`src/rtl/cot_pwm_ctrl.sv`:
```
`default_nettype none
// ============================================================================
// Module      : cot_pwm_ctrl
// Description : Constant-on-time PWM controller for a synchronous buck
//               half-bridge. Sequences dead time, high-side on-time, dead
//               time and minimum low-side time from a valley trigger, with
//               sticky fault shutdown and an ON-entry cycle counter.
// Revision    : 1.0 - initial release
// ============================================================================
module cot_pwm_ctrl #(
   parameter int TON_W  = 21,
   parameter int TOFF_W = 16,
   parameter int DT_W   = 8,
   parameter int CNT_W  = 16
) (
   input  logic              clk,
   input  logic              rst_n,
   input  logic              en,
   input  logic              trig,
   input  logic              fault,
   input  logic              fault_clr,
   input  logic [TON_W-1:0]  ton_time,
   input  logic [TOFF_W-1:0] toff_min,
   input  logic [DT_W-1:0]   dead_time,
   output logic              pwm_hs,
   output logic              pwm_ls,
   output logic              fault_latched,
   output logic [2:0]        state,
   output logic [CNT_W-1:0]  cycle_cnt
);

   typedef enum logic [2:0] {
      S_IDLE    = 3'd0,
      S_WAIT    = 3'd1,
      S_DT_LH   = 3'd2,
      S_ON      = 3'd3,
      S_DT_HL   = 3'd4,
      S_OFF_MIN = 3'd5,
      S_FAULT   = 3'd6
   } state_t;

   state_t            r_state;
   state_t            w_state_nxt;
   logic [DT_W-1:0]   r_dt_cnt;
   logic [TON_W-1:0]  r_ton_cnt;
   logic [TOFF_W-1:0] r_off_cnt;
   logic              r_hs;
   logic              r_ls;
   logic              r_flt;
   logic [CNT_W-1:0]  r_cycle_cnt;

   // Reload values: a programmed 0 behaves as 1, so the reload is max(x,1)-1.
   logic [DT_W-1:0]   w_dt_load;
   logic [TON_W-1:0]  w_ton_load;
   logic [TOFF_W-1:0] w_off_load;

   assign w_dt_load  = (dead_time == '0) ? '0 : dead_time - 1'b1;
   assign w_ton_load = (ton_time  == '0) ? '0 : ton_time  - 1'b1;
   assign w_off_load = (toff_min  == '0) ? '0 : toff_min  - 1'b1;

   // State register.
   always_ff @(posedge clk or negedge rst_n) begin
      if (!rst_n) r_state <= S_IDLE;
      else        r_state <= w_state_nxt;
   end

   // Next-state logic; priority is fault, then enable loss, then trig/timers.
   always_comb begin
      w_state_nxt = r_state;
      if (fault) begin
         w_state_nxt = S_FAULT;
      end else if (r_state == S_FAULT) begin
         if (fault_clr) w_state_nxt = S_IDLE;
      end else if (!en) begin
         w_state_nxt = S_IDLE;
      end else begin
         case (r_state)
            S_IDLE:    w_state_nxt = S_WAIT;
            S_WAIT:    if (trig)             w_state_nxt = S_DT_LH;
            S_DT_LH:   if (r_dt_cnt  == '0)  w_state_nxt = S_ON;
            S_ON:      if (r_ton_cnt == '0)  w_state_nxt = S_DT_HL;
            S_DT_HL:   if (r_dt_cnt  == '0)  w_state_nxt = S_OFF_MIN;
            S_OFF_MIN: if (r_off_cnt == '0)  w_state_nxt = S_WAIT;
            default:   w_state_nxt = S_IDLE;
         endcase
      end
   end

   // Phase timers: loaded on phase entry (latching the setting), then count down.
   always_ff @(posedge clk or negedge rst_n) begin
      if (!rst_n) begin
         r_dt_cnt  <= '0;
         r_ton_cnt <= '0;
         r_off_cnt <= '0;
      end else if (w_state_nxt != r_state) begin
         if (w_state_nxt == S_DT_LH || w_state_nxt == S_DT_HL) r_dt_cnt <= w_dt_load;
         if (w_state_nxt == S_ON)      r_ton_cnt <= w_ton_load;
         if (w_state_nxt == S_OFF_MIN) r_off_cnt <= w_off_load;
      end else begin
         if ((r_state == S_DT_LH || r_state == S_DT_HL) && r_dt_cnt != '0)
            r_dt_cnt <= r_dt_cnt - 1'b1;
         if (r_state == S_ON && r_ton_cnt != '0)
            r_ton_cnt <= r_ton_cnt - 1'b1;
         if (r_state == S_OFF_MIN && r_off_cnt != '0)
            r_off_cnt <= r_off_cnt - 1'b1;
      end
   end

   // Gate enables and fault flag decoded from the next state, so they move with state.
   always_ff @(posedge clk or negedge rst_n) begin
      if (!rst_n) begin
         r_hs  <= 1'b0;
         r_ls  <= 1'b0;
         r_flt <= 1'b0;
      end else begin
         r_hs  <= (w_state_nxt == S_ON);
         r_ls  <= (w_state_nxt == S_WAIT) || (w_state_nxt == S_OFF_MIN);
         r_flt <= (w_state_nxt == S_FAULT);
      end
   end

   // Telemetry counter of ON entries; wraps freely.
   always_ff @(posedge clk or negedge rst_n) begin
      if (!rst_n)
         r_cycle_cnt <= '0;
      else if (r_state == S_DT_LH && w_state_nxt == S_ON)
         r_cycle_cnt <= r_cycle_cnt + 1'b1;
   end

   assign pwm_hs        = r_hs;
   assign pwm_ls        = r_ls;
   assign fault_latched = r_flt;
   assign state         = r_state;
   assign cycle_cnt     = r_cycle_cnt;

endmodule
`default_nettype wire
```
`config.mk`:
```
export PLATFORM = ihp-sg13g2
export DESIGN_NAME = cot_pwm_ctrl
export DESIGN_NICKNAME = d
export VERILOG_FILES = /design/src/rtl/cot_pwm_ctrl.sv
export SDC_FILE = /design/constraint.sdc
export NUM_CORES = 1
export LEC_CHECK = 0
export BUFFER_PORTS_ARGS = -buffer_cell sg13g2_buf_1
export CAP_MARGIN = 20
export CORE_ASPECT_RATIO = 0.6
export CORE_UTILIZATION = 59
export DETAILED_ROUTE_END_ITERATION = 6
export GPL_TIMING_DRIVEN = 0
export HOLD_SLACK_MARGIN = 0.12
export PLACE_DENSITY_LB_ADDON = 0.08
export SETUP_SLACK_MARGIN = 0.2
export SYNTH_ARGS = -nofsm -noshare
export SYNTH_HDL_FRONTEND = slang
export SYNTH_SLANG_ARGS = --single-unit
```
`constraint.sdc`:
```
create_clock -name clk -period 2.25 [get_ports clk]
set_input_delay 0.225 -clock clk [delete_from_list [all_inputs] [get_ports clk]]
set_output_delay 0.225 -clock clk [all_outputs]
set_load 0.1 [all_outputs]
```
==> results of run 1 <==
==> logic make-up (layout without fill, tap and decap cells) <==
family                    Yosys count  in the layout  synth area share, %
muxes                               9              9                 1.90
buffers and inverters              71            213                 7.51
DFF                                67             67                 38.3
AOI/OAI and AO/OA                 117            117                 13.7
and+or+nand+nor                   279            279                 31.7
xor gates and xnor gates           41             41                 6.94
==> metal layers <==
layer	vias up	wire length [µm]	GRT usage, %	part of all wire, %
Metal5	-	228	0.244	1.2
Metal2	2186	9100	25.1	46
Metal3	221	9450	18.7	48
Metal1	2392	-	-	-
Metal4	19	954	0.0951	4.8
==> area by class of cell <==
class                   instances  area (µm²)  share of cell area [%]
plain buffers                  34         437                    4.24
clock buffers                  17         749                    7.27
clock inverters                13        70.8                   0.687
inverters                      37         207                    2.01
multi-input cells             446        4700                    45.6
flip-flops and latches         67        3280                    31.9
repair buffers                112         862                    8.36
==> synthesized netlist by cell type, types with 3 or more instances <==
cell type  count
dfrbpq_1      67
o21ai_1       50
nand3_1       47
nor2_1        43
inv_1         36
nand2_1       30
a21oi_1       28
a22oi_1       23
nand2b_1      23
xnor2_1       22
nor3_1        21
nor2b_1       20
xor2_1        19
nor4_1        17
and2_1        12
nand4_1       12
buf_2         10
or4_1         10
and4_1         9
buf_1          9
mux2_1         9
buf_4          8
or2_1          8
a21o_1         7
a221oi_1       7
buf_8          7
nand3b_1       6
nor4_2         6
or3_1          5
and3_1         4
nor3_2         3
==> critical path: cells and delay by family (launching register included) <==
family,cells,cell delay (ns)
buf+inv,6,0.76
simple gates,2,0.31
compound gates,5,0.57
flops,1,0.18
==> registers in the layout, summed over array words and instances (netlist names) <==
signal,cells
r_ton_cnt,21
pwm_ls,1
pwm_hs,1
r_dt_cnt,8
r_off_cnt,16
state,3
cycle_cnt,16
fault_latched,1
==> report_power, final <==
| group | switching (mW) | internal [mW] | total, mW |
|---|---|---|---|
| clock | 0.448 | 1.08 | 1.53 |
| sequential | 0.108 | 1.78 | 1.89 |
| combinational | 0.314 | 0.231 | 0.545 |
| total | 0.870 | 3.09 | 3.96 |
==> worst max-delay path by stage <==
stage,cells after the start,start,slack (ns),endpoint
final,13,r_ton_cnt[0]$_DFFE_PN0P_,0.29,r_ton_cnt[16]$_DFFE_PN0P_
after global routing,12,r_dt_cnt[1]$_DFFE_PN0P_,0.19,cycle_cnt[6]$_DFFE_PN0P_
after CTS,14,state[0]$_DFF_PN0_,0.22,r_off_cnt[14]$_DFFE_PN0P_
after detailed placement,14,r_ton_cnt[0]$_DFFE_PN0P_,0.009,r_ton_cnt[4]$_DFFE_PN0P_
after global placement,1,rst_n,0.15,r_off_cnt[4]$_DFFE_PN0P_
after floorplan,10,state[1]$_DFF_PN0_,0.34,cycle_cnt[12]$_DFFE_PN0P_
==> timing repair <==
item / in CTS / in global routing
endpoints found under the hold margin: 0 / 0
pin swaps: 4 / 2
resized for setup: 12 / 11
setup buffers: 6 / 3
setup endpoints to repair: 31 / 40
==> results_dict.tcl, run 1 <==
set metrics [dict create \
    status "complete, but fails checks" \
    violations "max-fanout violations" \
    finalNonFillerCells 726 \
    floorplan.initialDensity_pct 61.0 \
    synth-seq-cells 67 \
    die_area_um2 24500 \
    peakVddDrop_v 0.00598 \
    synth_area_um2 8580 \
    grt_pass1_wl_um 30400 \
    drt-total-wl_um 19700 \
    syn_nets 635 \
    power_density_nw_per_um2 385 \
    rsz0062_at_grt "true" \
    drc 0 \
    vias_per_cell 6.64 \
    yosysTopAreaCell "dfrbpq_1" \
    cp_data_arrival_time_ns 2.12 \
    cp_cell_sequence "buf_8 -> or4_1 -> buf_4 -> nor3_2 -> buf_2 -> a21oi_2 -> o21ai_1 -> buf_4 -> buf_2 -> buf_1 -> a21oi_1 -> a21o_1 -> o21ai_1" \
    hold_depth 3 \
    tap-cell-count 0 \
    fin_crit_ns 1.96 \
    dr.pass1.iters 5 \
    clock_latency_ns 0.30 \
    dpl-instance-area_um2 9330 \
    hold_end "r_ton_cnt[3]$_DFFE_PN0P_" \
    globalRouteOverflowTotal 0 \
    postCtsHoldBufs 0 \
    cts_made_buffers 17 \
    r2r_setup_slack_ns 0.29 \
    coreArea_um2 14100 \
    die_h_um 128 \
    fin_util_pct 73.3 \
    dp_hpwl_um 15400 \
    numPortBuffers 72 \
    avgSynthCellArea_um2 14.7 \
    max_cap_viol_count 0 \
    die_x_um 191 \
    startpoint_type "register" \
    ys_seq_area_share_pct 38.3 \
    yosys_warnings 1 \
    htree_levels 4 \
    synth_area_leaders "dfrbpq_1 38%, o21ai_1 5.3%, nand3_1 5.0%, xnor2_1 3.7%, nor2_1 3.6%" \
    finalCritPeriodShare_pct 86.9 \
    hp-class "in -> reg" \
    fp-row-count 24 \
    worstReg2RegEnd "r_ton_cnt[16]$_DFFE_PN0P_" \
    required_ns 2.42 \
    synth_cell_types 37 \
    ios 73 \
    critPathKind "reg -> reg" \
    clock_skew_ns 0.0112 \
    ys.flop_type "dfrbpq_1" \
    fillers 634 \
    cts_buffer_depth 2 \
    worstMarginPinSlew_ns 0.445 \
    wl_per_cell_um 27.2 \
    cts_tree "done" \
    stdcell_area_um2 10300 \
    cpMaxStageDelayCell "or4_1" \
    post-place-ws_ns 0.00925 \
    hold_viol_final 0 \
    vias 4818 \
    area_growth_pct 20.1 \
    syn-instance-count 584 \
    antenna_found_initial 0 \
    drv_fanout 1 \
    initialDrtViolationCount 401 \
    fmax_ghz 0.511 \
    grt_start_max_net_pins 17 \
    fin_tns_setup_ns 0 \
    worstPathMaxFanout 8 \
    min_from "ton_time[3]" \
    cts_root_buf "buf_8" \
    grt_pass1_vias 4716 \
    clk_pin_slew_ns 0.03 \
    drive_gt1_share_pct 10.6 \
    diodes 0 \
    num-nets-final 766 \
    grt_usage_pct 10.9 \
    final_common_cell "buf_1" \
    cts.sinks 67 \
    slowest_delay_ns 0.21 \
    holdWs_ns 0.170 \
    setup_slack_ns 0.295 \
    cp-end-kind "register" \
    setup_viol 0 \
    most-common-layout-cells "106 x buf_1, 67 x dfrbpq_1, 50 x o21ai_1" \
    slew_viol_final 0 \
    power.leakage_nw 305 \
    r2r-start "r_ton_cnt[0]$_DFFE_PN0P_" \
    max_slew_margin_pct 82.2 \
    reg2reg_depth 13 \
    placedCellCount 687 \
    synth_top_area_share_pct 38.3 \
    p_total_mw 3.96 \
    routabilityCongestion 0.506 \
    antenna_left 0 \
]
Power figures use the tool's default switching activity.
==> inputs of run 2 (changes only) <==
--- a/config.mk
+++ b/config.mk
@@ -7,2 +7,3 @@
 export LEC_CHECK = 0
+export ABC_AREA = 1
 export BUFFER_PORTS_ARGS = -buffer_cell sg13g2_buf_1
@@ -16,2 +17,3 @@
 export SETUP_SLACK_MARGIN = 0.2
+export SLEW_MARGIN = 15
 export SYNTH_ARGS = -nofsm -noshare
--- a/constraint.sdc
+++ b/constraint.sdc
@@ -3,2 +3,2 @@
 set_output_delay 0.225 -clock clk [all_outputs]
-set_load 0.1 [all_outputs]
+set_load 0.02 [all_outputs]
==> run 2 against run 1 <==
Against the previous run: the run ends with max-fanout violations, negative setup slack unresolved; register-to-register slack got worse by 0.78 ns; non-clock buffer count rose by 157; worst setup slack lost 0.78 ns; worst hold slack improved by 0.066 ns; routed wire length increased by 55%; critical path depth is 20 higher; critical path type unchanged.
==> results_dict.tcl, run 2 <==
set metrics [dict create \
    status "complete, but fails checks" \
    violations "max-fanout violations, negative setup slack" \
    drc 0 \
    die_area_um2 24900 \
    rsz0062_at_grt "true" \
    synth_top_area_share_pct 37.5 \
    cts_made_buffers 17 \
    top_register "r_ton_cnt" \
    syn_nets 726 \
    die_x_um 192 \
    grt_usage_pct 14.8 \
    cpMaxStageDelayCell "dfrbpq_2" \
    syn-instance-count 675 \
    antenna_found_initial 0 \
    diodes 0 \
    max_slew_margin_pct 86.3 \
    startpoint "r_ton_cnt[1]$_DFFE_PN0P_" \
    yosysTopAreaCell "dfrbpq_1" \
    cts_buffer_depth 2 \
    synth_area_um2 8750 \
    yosys.area_share.simple_pct 41.0 \
    crit_family "buffers and inverters" \
    coreArea_um2 14200 \
    routabilityCongestion 0.523 \
    clk_pin_slew_ns 0.03 \
    cts_root_buf "buf_8" \
    grt_pass1_wl_um 40900 \
    yosys_warnings 1 \
    floorplan.initialDensity_pct 61.5 \
    wl_per_cell_um 31.1 \
    slew_viol_final 0 \
    cts.sinks 67 \
    yosys.area_share.xor_xnor_pct 8.46 \
    fin_util_pct 90.6 \
    critPathKind "reg -> reg" \
    holdWs_ns 0.237 \
    final_common_cell "buf_1" \
    grt_pass1_vias 5970 \
    cp-end-kind "register" \
    peakVddDrop_v 0.00601 \
    cp.buffers_inverters 28 \
    postCtsHoldBufs 0 \
    worstSetupEndpoint "r_ton_cnt[3]$_DFFE_PN0P_" \
    area_growth_pct 47.4 \
    synth_comb_area_leader "simple AND/OR/NAND/NOR gates" \
    vias_per_cell 6.77 \
    stdcell_area_um2 12900 \
    startpoint_type "register" \
    num-nets-final 1023 \
    dr.pass1.iters 5 \
    yosysMostFrequentCell "nand2_1" \
    ys_seq_area_share_pct 37.5 \
    r2r-start "r_ton_cnt[1]$_DFFE_PN0P_" \
    synth-compound-area-share_pct 5.33 \
    synth_common_cells "187 x nand2_1, 101 x nand3_1, 67 x dfrbpq_1" \
    hp-class "in -> reg" \
    placedCellCount 784 \
    ys.flop_type "dfrbpq_1" \
    finalNonFillerCells 983 \
    synth_cell_types 29 \
    grt_start_max_net_pins 17 \
    hold_viol_final 0 \
    drt-total-wl_um 30600 \
    cp_data_arrival_time_ns 2.91 \
    fmax_ghz 0.365 \
    globalRouteOverflowTotal 0 \
    setup_viol 62 \
    most-common-layout-cells "210 x buf_1, 129 x nand2_1, 101 x nand3_1" \
    synth_area_leaders "dfrbpq_1 38%, nand2_1 16%, nand3_1 10%, xnor2_1 5.1%, o21ai_1 3.6%" \
    numPortBuffers 72 \
    initialDrtViolationCount 678 \
    ios 73 \
    clock_latency_ns 0.30 \
    cp.depth 33 \
    largest_register_ffs 21 \
    htree_levels 4 \
    hold_depth 3 \
    fin_tns_setup_ns -14.05 \
    worstReg2RegEnd "r_ton_cnt[3]$_DFFE_PN0P_" \
    tap-cell-count 0 \
    power_density_nw_per_um2 460 \
    cts_tree "done" \
    reg2reg_depth 33 \
    drv_fanout 1 \
    synth_mux_area_share_pct 0 \
    die_h_um 129 \
    crit_top_cell "buf_1" \
    max_cap_viol_count 0 \
    required_ns 2.42 \
    worstPathMaxFanout 3 \
    avgSynthCellArea_um2 13.0 \
    dp_hpwl_um 15300 \
    clock_skew_ns 0.00461 \
    dpl-instance-area_um2 9550 \
    synth-seq-cells 67 \
    drive_gt1_share_pct 22.4 \
    setup_slack_ns -0.489 \
    finalCritPeriodShare_pct 122 \
    fin_crit_ns 2.74 \
    worstMarginPinSlew_ns 0.342 \
    slowest_delay_ns 0.19 \
    antenna_left 0 \
    power.leakage_nw 228 \
    vias 6652 \
    r2r_setup_slack_ns -0.49 \
    fp-row-count 24 \
]
## run 2: worst min-delay path by stage
stage	startpoint	to
detailed placement	cycle_cnt[15]$_DFFE_PN0P_	cycle_cnt[15]$_DFFE_PN0P_
finish	fault	fault_latched$_DFF_PN0_
floorplan	r_off_cnt[10]$_DFFE_PN0P_	r_off_cnt[10]$_DFFE_PN0P_
global placement	cycle_cnt[15]$_DFFE_PN0P_	cycle_cnt[15]$_DFFE_PN0P_
global route	fault	fault_latched$_DFF_PN0_
CTS	fault	fault_latched$_DFF_PN0_
## run 2: kinds of logic (layout without fill, tap and decap cells)
group           Yosys count  in the layout
compound gates           50             50
simple gates            427            427
flops                    67             67
xor+xnor                 51             51
buf+inv                  80            388
## run 2: per-stage QoR
stage / power (mW) / setup WS [ns]
after CTS: 5.51 / -0.0706
final: 5.93 / -0.489
after global placement: 3.36 / -0.160
after floorplan: 3.13 / 0.211
after global routing: 6.13 / -0.671
after detailed placement: 3.47 / -0.819
## run 2: report_power, final
| part | switching (mW) | total [mW] | internal (mW) |
|---|---|---|---|
| Combinational | 1.07 | 2.11 | 1.04 |
| Sequential | 0.216 | 2.25 | 2.04 |
| Clock | 0.479 | 1.56 | 1.08 |
## run 2: cell type report
class	instances	area, µm²
Buffer	25	532
Clock buffer	17	749
Clock inverter	13	70.8
Fill cell	374	1340
Inverter	55	325
Multi-Input combinational cell	528	5070
Sequential cell	67	3290
Timing Repair Buffer	278	2860
## run 2: routing by layer
| layer | global-route usage [%] | routed length [µm] | up-vias |
|---|---|---|---|
| Metal5 | 0 | 376 | - |
| Metal4 | 2.39 | 4960 | 41 |
| Metal3 | 21.6 | 11400 | 720 |
| Metal2 | 37.4 | 13800 | 3055 |
| Metal1 | - | - | 2836 |
## run 2: worst min-delay path, cell delays in order
cell    delay, ns
buf_1        0.07
nor2_1       0.13
inv_1        0.05
## run 2: timing repair
action | CTS | global route
gates cloned | 0 | 0
setup buffers | 142 | 27
endpoints found under the setup margin | 62 | 62
pin swaps | 39 | 36
gates resized for setup | 138 | 77
==> inputs of run 3 (changes only) <==
==> constraint.sdc (replaced) <==
create_clock -name clk -period 2.25 [get_ports clk]
set_input_delay 0.45 -clock clk [delete_from_list [all_inputs] [get_ports clk]]
set_output_delay 0.45 -clock clk [all_outputs]
set_load 0.02 [all_outputs]
==> run 3 against run 2 <==
Against the previous run: the flow still finishes with violations (max-fanout violations, negative setup slack); clock skew up 0.0035 ns; count of clock-buffer cells in the layout stayed put; die area stayed put; sequential cell count did not move; final cell count rose by 5.1%; first-iteration DRC count grew 38%; critical path depth is the same; combinational power rose by 23%; sequential power hardly changed; worst setup slack worse by 0.20 ns; utilization increased by 3.4 points; sequential share of layout area down 0.87 points; critical path type is now in -> reg; critical endpoint is now r_ton_cnt[5]$_DFFE_PN0P_.
==> results_dict.tcl, run 3 (same netlist as run 2, synthesis figures left out) <==
set metrics [dict create \
    pwr-share-seq_pct 35.2 \
    reg2reg_depth 30 \
    cts_buffer_depth 2 \
    num-nets-final 1073 \
    cp_data_arrival_time_ns 3.12 \
    metal2_length_um 14500 \
    vias 7475 \
    cpMaxStageDelayCell "o21ai_1" \
    area_growth_pct 52.8 \
    drive_gt1_share_pct 23.3 \
    hold_depth 1 \
    fp-row-count 24 \
    grt_usage_pct 15.9 \
    post-place-ws_ns -0.803 \
    sw_frac_of_total_pct 32.7 \
    drt-total-wl_um 37300 \
    critPathKind "in -> reg" \
    cp-end-kind "register" \
    htree_levels 4 \
    max_cap_viol_count 0 \
    route.metal3.wl_um 13900 \
    routabilityCongestion 0.531 \
    internal-power_mw 4.35 \
    power.leakage_nw 231 \
    most-common-layout-cells "258 x buf_1, 118 x nand2_1, 101 x nand3_1" \
    grt_pass1_vias 6288 \
    placedCellCount 784 \
    ios 73 \
    max_slew_margin_pct 82.8 \
    dp_hpwl_um 15000 \
    die_x_um 192 \
    die_h_um 129 \
    clock_latency_ns 0.30 \
    top_register "r_ton_cnt" \
    dr.pass1.iters 4 \
    cts.sinks 67 \
    postCtsHoldBufs 0 \
    worstReg2RegEnd "r_off_cnt[9]$_DFFE_PN0P_" \
    setup_viol 59 \
    violations "max-fanout violations, negative setup slack" \
    finalCritPeriodShare_pct 131 \
    grt_pass1_wl_um 43900 \
    crit_top_cell "buf_1" \
    power_density_nw_per_um2 483 \
    largest_register_ffs 21 \
    finalNonFillerCells 1033 \
    setup_slack_ns -0.692 \
    vias_per_cell 7.24 \
    diodes 0 \
    stdcell_area_um2 13400 \
    rsz0062_at_grt "true" \
    fin_tns_setup_ns -18.28 \
    final_common_cell "buf_1" \
    cp.buffers_inverters 26 \
    holdWs_ns 0.276 \
    tap-cell-count 0 \
    clock_skew_ns 0.00809 \
    peakVddDrop_v 0.00628 \
    antenna_left 0 \
    grt_start_max_net_pins 17 \
    min_from "cycle_cnt[15]$_DFFE_PN0P_" \
    combPwrFrac_pct 40.1 \
    p_sw_mw 2.11 \
    die_area_um2 24900 \
    clk_pin_slew_ns 0.03 \
    drv_fanout 1 \
    r2r_setup_slack_ns -0.46 \
    wl_per_cell_um 36.1 \
    fmax_ghz 0.340 \
    hold_end "cycle_cnt[15]$_DFFE_PN0P_" \
    coreArea_um2 14200 \
    status "complete, but fails checks" \
    slew_viol_final 0 \
    worstMarginPinSlew_ns 0.432 \
    fin_crit_ns 2.94 \
    startpoint_type "input port" \
    crit_family "buffers and inverters" \
    hold_viol_final 0 \
    cts_tree "done" \
    cts_root_buf "buf_8" \
    r2r-start "r_off_cnt[0]$_DFFE_PN0P_" \
    cts_made_buffers 17 \
    initialDrtViolationCount 933 \
    antenna_found_initial 0 \
    dpl-instance-area_um2 9690 \
    metal4_length_um 8500 \
    slowest_delay_ns 0.15 \
    floorplan.initialDensity_pct 61.5 \
    numPortBuffers 72 \
    worstPathMaxFanout 2 \
    required_ns 2.43 \
    hp-class "reg -> reg" \
    drc 0 \
    globalRouteOverflowTotal 0 \
    clock_power_share_pct 24.7 \
]
## run 3: cell count changes in the layout (fill, tap and decap cells not counted), sizes merged
cell	delta
buf	+50
## run 3: worst max-delay path by stage
stage,slack (ns),startpoint,endpoint,cells after the start
6_report,-0.69,ton_time[1],r_ton_cnt[5]$_DFFE_PN0P_,33
5_1_grt,-0.77,ton_time[1],r_ton_cnt[11]$_DFFE_PN0P_,32
4_1_cts,-0.006,r_ton_cnt[2]$_DFFE_PN0P_,r_ton_cnt[14]$_DFFE_PN0P_,23
3_5_place_dp,-0.80,r_off_cnt[0]$_DFFE_PN0P_,r_ton_cnt[6]$_DFFE_PN0P_,21
3_3_place_gp,-0.24,ton_time[0],r_ton_cnt[15]$_DFFE_PN0P_,23
2_1_floorplan,0.08,ton_time[0],r_ton_cnt[15]$_DFFE_PN0P_,22
## run 3: metal layers
metal	track usage, %	part of all wire [%]
Metal2	40.1	39
Metal3	22.3	37
Metal4	4.13	23
Metal5	0	1.1
## run 3: cell type report
type	instances	area, µm²
multi-input cells	528	5110
flip-flops and latches	67	3290
repair buffers	328	3240
fillers	231	865
clock buffers	17	749
plain buffers	25	581
inverters	55	330
clock inverters	13	70.8
## run 3: through the flow
step | power [mW] | utilization [%]
floorplan | 3.13 | -
global placement | 3.36 | 66.1
detailed placement | 3.48 | 68.0
CTS | 5.53 | 88.0
global route | 6.60 | 93.9
finish | 6.46 | 93.9
## run 3: what timing repair did
action | 4_1_cts | 5_1_grt
setup buffers | 156 | 63
resized for setup | 142 | 65
setup endpoints to repair | 62 | 60
pin swaps | 45 | 37
## run 3: worst register-to-register path: cells and delay by family (launching register included)
| kind | cells | stage delay (ns) |
|---|---|---|
| buf+inv | 21 | 1.54 |
| simple gates | 8 | 0.73 |
| flops | 1 | 0.20 |
| compound gates | 1 | 0.09 |
## run 3: power groups by stage
stage	clock (mW)	combinational, mW	sequential, mW
global route	1.63	2.68	2.28
CTS	1.54	1.77	2.22
finish	1.59	2.59	2.28
floorplan	0	0.931	2.20
global placement	0	1.14	2.22
detailed placement	0	1.24	2.23
